--- config.mk ---
export PLATFORM = asap7
export DESIGN_NAME = tristate_bus_arbiter
export DESIGN_NICKNAME = d
export VERILOG_FILES = /design/src/rtl/tristate_bus_arbiter.sv
export SDC_FILE = /design/constraint.sdc
export NUM_CORES = 1
export LEC_CHECK = 0
export ABC_AREA = 1
export BUFFER_PORTS_ARGS = -buffer_cell BUFx2_ASAP7_75t_R
export CORE_MARGIN = 0.75
export CORE_UTILIZATION = 45
export CORNER = BC
export CTS_CLUSTER_DIAMETER = 40
export DETAILED_ROUTE_END_ITERATION = 10
export GPL_TIMING_DRIVEN = 0
export PLACE_DENSITY = 0.65
export SLEW_MARGIN = 25
export SYNTH_ARGS = -nofsm -noshare
export SYNTH_HDL_FRONTEND = slang
export SYNTH_SLANG_ARGS = --single-unit
--- constraint.sdc ---
# times in ps, capacitances in fF
create_clock -name clk -period 310 [get_ports clk]
set_clock_uncertainty 20 [all_clocks]
set_input_delay 77.5 -clock clk [delete_from_list [all_inputs] [get_ports clk]]
set_output_delay 77.5 -clock clk [all_outputs]
set_load 1 [all_outputs]
--- src/rtl/tristate_bus_arbiter.sv ---
// Round-robin owner selection for a shared tristate bus: one enable at a time,
// a dead gap between owners, and bounded ownership when others are waiting.
module tristate_bus_arbiter #(
    parameter int N_REQ    = 4,
    parameter int MAX_HOLD = 8,
    parameter int TURN_CYC = 1,
    localparam int ID_W    = $clog2(N_REQ)
) (
    input  logic             clk,
    input  logic             rst_n,
    input  logic [N_REQ-1:0] req,
    input  logic             lock,
    output logic [N_REQ-1:0] grant,
    output logic [N_REQ-1:0] drv_en,
    output logic [ID_W-1:0]  owner_id,
    output logic             bus_busy
);

    localparam logic [7:0] HOLD_MAX = 8'(MAX_HOLD);
    localparam logic [2:0] TURN_MAX = 3'(TURN_CYC);

    typedef enum logic [1:0] {
        IDLE,
        OWN,
        TURN
    } state_t;

    state_t           state;
    logic [ID_W-1:0]  ptr;
    logic [7:0]       hold_cnt;
    logic [2:0]       turn_cnt;

    logic             win_found;
    logic [ID_W-1:0]  win_idx;
    logic [ID_W-1:0]  cand;
    logic [N_REQ-1:0] win_onehot;
    logic [ID_W-1:0]  next_ptr;
    logic             start_own;
    logic             release_own;

    // First requester at or after the round-robin pointer wins.
    always_comb begin
        win_found = 1'b0;
        win_idx   = '0;
        cand      = '0;
        for (int i = 0; i < N_REQ; i++) begin
            cand = ID_W'((int'(ptr) + i) % N_REQ);
            if (!win_found && req[cand]) begin
                win_found = 1'b1;
                win_idx   = cand;
            end
        end
        win_onehot = N_REQ'(1) << win_idx;
        next_ptr   = (win_idx == ID_W'(N_REQ - 1)) ? '0 : win_idx + ID_W'(1);
    end

    always_comb begin
        start_own   = win_found &&
                      ((state == IDLE) || (state == TURN && turn_cnt == TURN_MAX));
        release_own = !req[owner_id] ||
                      (hold_cnt == HOLD_MAX && !lock && |(req & ~grant));
    end

    // drv_en is its own flop so the driver enables come straight from a register.
    always_ff @(posedge clk or negedge rst_n) begin
        if (!rst_n) begin
            state    <= IDLE;
            ptr      <= '0;
            hold_cnt <= '0;
            turn_cnt <= '0;
            grant    <= '0;
            drv_en   <= '0;
            owner_id <= '0;
            bus_busy <= 1'b0;
        end else if (start_own) begin
            state    <= OWN;
            grant    <= win_onehot;
            drv_en   <= win_onehot;
            owner_id <= win_idx;
            ptr      <= next_ptr;
            hold_cnt <= 8'd1;
            turn_cnt <= '0;
            bus_busy <= 1'b1;
        end else begin
            case (state)
                IDLE: begin
                    bus_busy <= 1'b0;
                end
                OWN: begin
                    if (release_own) begin
                        state    <= TURN;
                        grant    <= '0;
                        drv_en   <= '0;
                        owner_id <= '0;
                        hold_cnt <= '0;
                        turn_cnt <= 3'd1;
                    end else if (hold_cnt < HOLD_MAX) begin
                        hold_cnt <= hold_cnt + 8'd1;
                    end
                end
                TURN: begin
                    if (turn_cnt < TURN_MAX) begin
                        turn_cnt <= turn_cnt + 3'd1;
                    end else begin
                        state    <= IDLE;
                        turn_cnt <= '0;
                        bus_busy <= 1'b0;
                    end
                end
                default: begin
                    state <= IDLE;
                end
            endcase
        end
    end

endmodule

==> metrics.md, run 1 <==
| Metric | Value |
|---|---|
| Initial Util | 0.464 |
| ANT cells | 0 |
| HP Class | reg -> reg |
| Slew headroom | 0.784 |
| Yosys reg bits | 20 |
| Synth area leaders | DFFASRHQNx1, NOR2x2, OAI21x1, NAND2x1, NOR2x1 |
| PD cells | 33500 nW/um^2 |
| CP Data Required Time | 313 ps |
| Buf/Inv on CP | 2 |
| Psw | 511 uW |
| Io pins | 18 |
| Syn Inst Count | 174 |
| Mapped Area | 23.2 um^2 |
| Global routing usage on M3 | 0.149 |
| Total congestion overflow | 0 |
| Largest net degree at the start of global routing | 21 |
| First-pass iteration count of the detailed router | 3 |
| Iter 0 DRT Violations | 55 |
| Syn_area_per_cell | 0.133 um^2 |
| CP max stage delay | 58 ps |
| Crit path arrival time | 292 ps |
| Measured slew at the worst slew-check pin | 69.1 ps |
| Clock Latency Late Sink | 35 ps |
| Register area share after synthesis | 0.327 |
| Critical path capture point type | register |
| Hold Buf Count CTS | 0 |
| Predominant post-synthesis flop cell | DFFASRHQNx1 |
| Full die area | 75.4 um^2 |
| TritonCTS Sinks | 20 |
| Cells after DPL | 262 |
| Wl on M2 | 133 um |
| Clock share of power | 0.051 |
| Setup Buffers After CTS | 0 |
| Slowest-stage cell, CP | DFFASRHQNx1 |
| Combinational share of power | 0.758 |
| Final design utilization | 0.541 |
| CTS tree | done |
| PnR Total Power | 907 uW |
| Reg area | 7.58 um^2 |
| GRT busiest layer | M3 |
| Setup slack after layout | 20.7 ps |
| Finished Layout Cells | 266 |
| Cell accounting for the most synthesized area | DFFASRHQNx1 |
| Via/cell ratio | 5.72 |
| Seq pwr share | 0.191 |
| Remaining antenna violation count | 0 |
| Cell Area, Placed | 26.8 um^2 |
| Final Cycle Share | 0.933 |
| Row count | 26 |
| DR WL M4 | 19 um |
| # setup viols final | 0 |
| Htree depth | 1 |
| Share of flip-flops with an asynchronous set or reset | 1.00 |
| CP Class | reg -> reg |
| Multi-input logic area | 13.6 um^2 |
| First-pass GRT wire length | 661 um |
| CTS clock-pin slew for the worst setup and hold paths | 27 ps |
| Outcome | finished, final reports clean |
| CTS root buf | BUFx2 |
| Pint | 396 uW |
| RSZ-0062 raised after global routing | false |
| Final net count | 222 |
| Number of fill cells | 300 |
| Commonest non-fill, non-tap cell in the layout | INVx1 |
| Die height | 8.68 um |
| Core Box Area | 50.0 um^2 |
| CP startpoint kind | register |
| Peak VDD IR | 0.00642 V |
| Vias in the first global route | 1498 |
| Routed wl M3 | 210 um |
| PostCTS Resize Cnt | 0 |
| Placer Congestion | 0.560 |
| Crit path max-delay family | simple AND/OR/NAND/NOR gates |
| Switching share of power | 0.563 |
| CP cell instances | INVx3 -> NAND2x1 -> NAND2x2 -> NOR2x2 -> AOI21x1 -> NOR2x2 -> AOI21x1 -> BUFx6f -> NOR3x2 -> NOR2x2 |
| Post-place setup slack | -1.55 ps |
| Fraction of layout cells with a size suffix above 1 | 0.280 |
| M2 global-route usage | 0.136 |
| Max Slew Vio Count | 0 |
| Num CTS Buffers | 3 |
| Final wirelength | 379 um |
| Clk buf depth | 2 |
| Finished Cell Area | 27.1 um^2 |
| Max-Cap Viols | 0 |
| # DRC | 0 |
| # port buffers | 17 |
| Post-synth top area share | 0.327 |
| Crit path time final | 289 ps |
| Area Growth Syn to Fin | 16.7% |
| Synth warn | 1 |
| Global Route M4 Usage | 0.0114 |
| Netlist cell types | 26 |
| GRT Resource Usage Total | 0.0669 |
| Wire length per cell | 1.42 um |
| Leak | 0.0128 uW |
| Hpwl dp | 327 um |
| Commonest cells after routing, fill and taps aside | INVx1, BUFx2, DFFASRHQNx1, TIEHIx1, NAND2x1 |
| Reg2reg setup slack | 21 ps |
| Vias | 1522 |
| Final hold vios | 0 |
| Crit path top cell by count | NOR2x2 |
| Fmax | 3460 MHz |
| Crit-path max FO | 10 |
| Die width | 8.68 um |
-- through the flow --
step,setup TNS [ps],hold slack (ps)
6_report,0,21.4
5_1_grt,0,22.6
4_1_cts,0,20.9
3_5_place_dp,-1.55,20.6
3_3_place_gp,0,19.9
2_1_floorplan,0,18.0
-- Yosys cell counts (5+ instances only) --
cell type and n:
AOI21x1 12, BUFx2 5, DFFASRHQNx1 20, INVx1 26, NAND2x1 19, NOR2x1 17, NOR2x2 14, OAI21x1 15
OAI22x1 5
-- routing by layer --
metal  vias to the layer above  share of wire
M4                          18          0.050
M1                         610              -
M2                         840           0.35
M3                          54           0.55
M6                           0              0
M7                           -              0
M5                           0          0.040
-- state kept, by name, indices dropped and copies added, names as in the netlist --
register	cells
state	2
hold_cnt	8
turn_cnt	1
bus_busy	1
ptr	2
drv_en	4
owner_id	2
-- power groups by stage --
| stage | registers [uW] | clock network [uW] | logic, uW |
|---|---|---|---|
| 3_5_place_dp | 176 | 0 | 691 |
| 5_1_grt | 176 | 50.5 | 722 |
| 6_report | 173 | 46.7 | 688 |
| 3_3_place_gp | 175 | 0 | 684 |
| 2_1_floorplan | 172 | 0 | 614 |
| 4_1_cts | 173 | 47.3 | 693 |
-- path summary, 6_finish.rpt --
kind                             start          end  depth (start not counted)
setup / recovery                ptr[0]  hold_cnt[1]                         10
setup reg to reg                ptr[0]  hold_cnt[1]                         10
max in group asynchronous        rst_n  owner_id[1]                          1
hold reg to reg            turn_cnt[0]  turn_cnt[0]                          1
min in group asynchronous        rst_n     bus_busy                          1
hold / removal             turn_cnt[0]  turn_cnt[0]                          1
-- cells by family after synthesis --
kind of cell           after synthesis  share of synthesized area
XOR/XNOR                             3                     0.0207
AND/OR/NAND/NOR                     74                      0.357
other                                1                    0.00188
AO/OA/AOI/OAI                       41                      0.210
buffers and inverters               35                     0.0835
flip-flops                          20                      0.327
-- final cells by class --
cell class              count  area share
plain buffers               7      0.0242
clock buffers               3     0.00807
clock inverters             1     0.00269
inverters                  28      0.0474
multi-input cells         118       0.504
flip-flops and latches     20       0.280
well taps                  52      0.0560
tie cells                  20      0.0323
repair buffers             17      0.0457
-- worst register-to-register path, stage by stage, from the launching register on --
cell         delay, ps
DFFASRHQNx1         58
INVx3               22
NAND2x1             18
NAND2x2             14
NOR2x2              14
AOI21x1             37
NOR2x2              23
AOI21x1             27
BUFx6f              25
NOR3x2              12
NOR2x2               9
No activity file was read; power rests on OpenSTA's default activity.
==> run 2, diff against run 1 <==
CELL_PAD_IN_SITES_DETAIL_PLACEMENT = 1   (was unset)
CELL_PAD_IN_SITES_GLOBAL_PLACEMENT = 2   (was unset)
CORE_UTILIZATION = 39   (was 45)
PLACE_DENSITY = 0.81   (was 0.65)
==> run 2 against run 1 <==
Sequential cell count is the same. Global-route usage fell by 0.30 points. Fmax up 0.43%. Register-to-register slack about the same. Critical path depth is the same. Design area rose by 0.43%. Sequential share of layout area down 0.12 points. Non-clock buffer count unchanged. First-iteration DRC count decreased by 80%.
==> metrics.md, run 2 (synthesized netlist as in run 1, its figures left out) <==
| Metric | Value |
|---|---|
| CTS clock-pin slew for the worst setup and hold paths | 28 ps |
| CP startpoint kind | register |
| Via/cell ratio | 5.52 |
| HP Class | reg -> reg |
| GRT Resource Usage Total | 0.0639 |
| Wire length per cell | 1.51 um |
| Placer Congestion | 0.553 |
| Iter 0 DRT Violations | 11 |
| Largest net degree at the start of global routing | 21 |
| Wl on M2 | 156 um |
| Cell Area, Placed | 26.9 um^2 |
| Htree depth | 1 |
| Total congestion overflow | 0 |
| Crit-path max FO | 10 |
| Reg2reg setup slack | 22 ps |
| HP Start | hold_cnt[7] |
| Setup Buffers After CTS | 0 |
| Fmax | 3470 MHz |
| Commonest non-fill, non-tap cell in the layout | INVx1 |
| CTS root buf | BUFx2 |
| CTS tree | done |
| Final hold vios | 0 |
| Largest Register | hold_cnt |
| Commonest cells after routing, fill and taps aside | INVx1, BUFx2, DFFASRHQNx1, TIEHIx1, NAND2x1 |
| Initial Util | 0.400 |
| Num CTS Buffers | 3 |
| CP max stage delay | 58 ps |
| Die width | 9.21 um |
| Die height | 9.21 um |
| Crit path arrival time | 290 ps |
| Area Growth Syn to Fin | 17.2% |
| Final net count | 222 |
| TritonCTS Sinks | 20 |
| WHS Endpoint | hold_cnt[7] |
| ANT cells | 0 |
| First-pass GRT wire length | 702 um |
| # port buffers | 17 |
| Max reg flops | 8 |
| Measured slew at the worst slew-check pin | 70.9 ps |
| Top Registers | hold_cnt x8, drv_en x4 |
| Hold WS | 21.1 ps |
| RSZ-0062 raised after global routing | false |
| FF-to-FF Start | ptr[0] |
| Hold Path Stages | 1 |
| Crit path top cell by count | NOR2x2 |
| Row count | 28 |
| Leak | 0.0128 uW |
| Remaining antenna violation count | 0 |
| Slew headroom | 0.779 |
| Routed wl M3 | 222 um |
| Slowest-stage cell, CP | DFFASRHQNx1 |
| # setup viols final | 0 |
| Final wirelength | 408 um |
| Fraction of layout cells with a size suffix above 1 | 0.280 |
| Io pins | 18 |
| Max Slew Vio Count | 0 |
| Clock Latency Late Sink | 35 ps |
| CP Class | reg -> reg |
| Multi-input logic area | 13.6 um^2 |
| FF-to-FF path depth | 10 |
| Clk buf depth | 2 |
| Vias in the first global route | 1536 |
| Max-Cap Viols | 0 |
| Peak VDD IR | 0.00612 V |
| First-pass iteration count of the detailed router | 2 |
| Hpwl dp | 351 um |
| PD cells | 33400 nW/um^2 |
| Final Cycle Share | 0.929 |
| Vias | 1491 |
| CP cell instances | INVx3 -> NAND2x1 -> NAND2x2 -> NOR2x2 -> AOI21x1 -> NOR2x2 -> AOI21x1 -> BUFx6f -> NOR3x2 -> NOR2x2 |
| PostCTS Resize Cnt | 0 |
| CP Data Required Time | 312 ps |
| Core Box Area | 58.0 um^2 |
| Critical path capture point type | register |
| Crit path max-delay family | simple AND/OR/NAND/NOR gates |
| DR WL M4 | 16 um |
| R2R Path End | hold_cnt[1] |
| Hold Buf Count CTS | 0 |
| # DRC | 0 |
| Buf/Inv on CP | 2 |
| Reg area | 7.58 um^2 |
| Full die area | 84.9 um^2 |
| Outcome | finished, final reports clean |
| Number of fill cells | 404 |
| Finished Cell Area | 27.2 um^2 |
| Crit path time final | 288 ps |
-- run 2: cell counts in the layout (fill, tap and decap cells not counted) --
Identical to the previous run, type by type.
-- run 2: worst max-delay path by stage --
stage | slack, ps | startpoint | end | cells after the start
after floorplan | 37 | req[0] | hold_cnt[1] | 9
after global placement | -2 | req[0] | hold_cnt[1] | 10
after detailed placement | -4 | req[0] | hold_cnt[1] | 10
after CTS | 19 | ptr[0] | hold_cnt[1] | 10
after global routing | 7 | ptr[0] | hold_cnt[1] | 10
final | 22 | ptr[0] | hold_cnt[1] | 10
-- run 2: metal layers --
layer	GRT usage	part of all wire	vias to the layer above
M2	0.130	0.38	822
M3	0.143	0.54	45
M5	0.0239	0.029	0
M7	0	0	-
M4	0.0105	0.039	14
M1	-	-	610
M6	0	0	0
-- run 2: power breakdown --
part	internal (uW)	switching (uW)	total, uW
sequential	138	36.1	174
clock	15.0	31.5	46.5
combinational	244	445	689
-- run 2: metrics by stage --
| stage | utilization | setup slack [ps] | setup TNS, ps | total power (uW) | std cells |
|---|---|---|---|---|---|
| CTS | 0.469 | 19.0 | 0 | 919 | 270 |
| floorplan | - | 37.1 | 0 | 786 | 193 |
| global route | 0.469 | 6.77 | 0 | 954 | 270 |
| detailed placement | 0.464 | -4.01 | -4.30 | 872 | 266 |
| finish | 0.469 | 21.9 | 0 | 909 | 270 |
| global placement | 0.464 | -1.90 | -1.90 | 862 | 266 |
-- run 2: layout make-up --
| cell class | count | share of cell area |
|---|---|---|
| tie cells | 20 | 0.0322 |
| inverters | 28 | 0.0472 |
| repair buffers | 17 | 0.0456 |
| well taps | 56 | 0.0600 |
| clock buffers | 3 | 0.00804 |
| plain buffers | 7 | 0.0241 |
| multi-input cells | 118 | 0.502 |
| flip-flops and latches | 20 | 0.279 |
| clock inverters | 1 | 0.00268 |
-- run 2: worst register-to-register path, delay by kind of cell (launching register included) --
kind / cells / stage delay [ps]
buffers and inverters: 2 / 46
AO/OA/AOI/OAI: 2 / 63
AND/OR/NAND/NOR: 6 / 89
flip-flops: 1 / 58
==> run 3, diff against run 2 <==
==> constraint.sdc (replaced) <==
# times in ps, capacitances in fF
create_clock -name clk -period 310 [get_ports clk]
set_clock_uncertainty 20 [all_clocks]
set_input_delay 15.5 -clock clk [delete_from_list [all_inputs] [get_ports clk]]
set_output_delay 15.5 -clock clk [all_outputs]
set_load 1 [all_outputs]
==> run 3 against run 2 <==
Routed wire length increased by 1.2%. Register-to-register slack about the same. Die area unchanged. Design area increased by 1.1%. Non-clock buffer count increased by 4. Worst hold slack got worse by 9.9 ps. Utilization increased by 0.50 points. Combinational power about the same. First-iteration DRC count increased by 100%. Clock-buffer cell count unchanged. Critical endpoint unchanged. Largest cell class unchanged. Highest routed layer unchanged.
==> metrics.md, run 3 (synthesized netlist as in run 1, its figures left out) <==
| Metric | Value |
|---|---|
| Die height | 9.21 um |
| Commonest cells after routing, fill and taps aside | BUFx2, INVx1, DFFASRHQNx1, TIEHIx1, NAND2x1 |
| Vias | 1508 |
| Largest Register | hold_cnt |
| Seq pwr share | 0.191 |
| Clock Latency Late Sink | 35 ps |
| Setup_tns | 0 ps |
| First-pass GRT wire length | 713 um |
| Max-Cap Viols | 0 |
| HP Class | in -> async |
| Final net count | 226 |
| Measured slew at the worst slew-check pin | 70.8 ps |
| Iter 0 DRT Violations | 22 |
| Initial Util | 0.400 |
| First-pass iteration count of the detailed router | 2 |
| Outcome | finished, final reports clean |
| Switching share of power | 0.564 |
| PostCTS Resize Cnt | 0 |
| TritonCTS Sinks | 20 |
| Crit path arrival time | 291 ps |
| Critical path capture point type | register |
| Combinational share of power | 0.758 |
| CP Class | reg -> reg |
| GRT Resource Usage Total | 0.0650 |
| Die width | 9.21 um |
| RSZ-0062 raised after global routing | false |
| Full die area | 84.9 um^2 |
| Slew headroom | 0.779 |
| CTS tree | done |
| CP Data Required Time | 312 ps |
| Pint | 397 uW |
| Largest net degree at the start of global routing | 21 |
| Setup slack after layout | 21.5 ps |
| Fraction of layout cells with a size suffix above 1 | 0.294 |
| PD cells | 33100 nW/um^2 |
| Remaining antenna violation count | 0 |
| Placer Congestion | 0.553 |
| Total congestion overflow | 0 |
| # setup viols final | 0 |
| Max Slew Vio Count | 0 |
| Crit path time final | 289 ps |
| Commonest non-fill, non-tap cell in the layout | BUFx2 |
| CTS root buf | BUFx2 |
| PnR Total Power | 911 uW |
| # DRC | 0 |
| Post-place setup slack | 23.6 ps |
| Hpwl dp | 351 um |
| Clk buf depth | 2 |
| Crit-path max FO | 10 |
| Setup Buffers After CTS | 0 |
| Htree depth | 1 |
| Via/cell ratio | 5.50 |
| CP startpoint kind | register |
| Max reg flops | 8 |
| Final hold vios | 0 |
| Top Registers | hold_cnt x8, drv_en x4 |
| Area Growth Syn to Fin | 18.5% |
| Fmax | 3470 MHz |
| Core Box Area | 58.0 um^2 |
| Row count | 28 |
| Vias in the first global route | 1566 |
| Io pins | 18 |
| Final wirelength | 413 um |
| Peak VDD IR | 0.00612 V |
| Leak | 0.0130 uW |
| Clock share of power | 0.051 |
| Wire length per cell | 1.51 um |
| ANT cells | 0 |
| Hold WS | 11.2 ps |
| Psw | 513 uW |
| Num CTS Buffers | 3 |
| Final Cycle Share | 0.931 |
| # port buffers | 17 |
| CTS clock-pin slew for the worst setup and hold paths | 27 ps |
## run 3: changes by cell type in the layout (fill, tap and decap cells not counted), sizes merged
cell / before / now
BUF: 27 / 31
## run 3: repair_timing
| action | in CTS | in global routing |
|---|---|---|
| setup endpoints to repair | 0 | 0 |
| hold buffers | 4 | 0 |
| endpoints found under the hold margin | 20 | 0 |
## run 3: worst max-delay path, stage by stage, from the launching register on
cell	delay [ps]
DFFASRHQNx1	58
INVx3	22
NAND2x1	17
NAND2x2	14
NOR2x2	13
AOI21x1	36
NOR2x2	21
AOI21x1	26
BUFx6f	24
NOR3x2	12
NOR2x2	8
## run 3: final timing paths
check                            start           to  slack, ps  cells past startpoint
min in group clk                  lock     state[1]         16                      7
hold reg to reg            hold_cnt[7]  hold_cnt[7]         21                      1
setup reg to reg                ptr[0]  hold_cnt[1]         21                     10
max in group asynchronous        rst_n       ptr[0]        239                      5
hold / removal                   rst_n     bus_busy         11                      5
setup / recovery                ptr[0]  hold_cnt[1]         21                     10
## run 3: layout make-up
class	count	area, um^2
Fill cell	407	30.5
Tie cell	20	0.875
Timing Repair Buffer	21	1.53
Clock inverter	1	0.0729
Inverter	28	1.28
Tap cell	56	1.63
Multi-Input combinational cell	118	13.6
Clock buffer	3	0.219
Sequential cell	20	7.58
Buffer	7	0.656
## run 3: power groups by stage
stage	combinational [uW]	clock (uW)	sequential, uW
2_1_floorplan	614	0	172
4_1_cts	698	47.8	174
3_5_place_dp	695	0	177
6_report	691	46.4	174
3_3_place_gp	687	0	175
5_1_grt	727	51.3	177
## run 3: metal layers
layer,vias up,GRT usage,wire (um)
M7,-,0,0
M5,0,0.0239,12
M3,41,0.146,223
M2,835,0.132,161
M1,618,-,-
M6,0,0,0
M4,14,0.0100,15
## run 3: stage by stage
stage,utilization,cell area (um^2),std cells
after floorplan,-,24.0,193
after global routing,0.474,27.5,274
after detailed placement,0.464,26.9,266
after global placement,0.464,26.9,266
after CTS,0.474,27.5,274
final,0.474,27.5,274
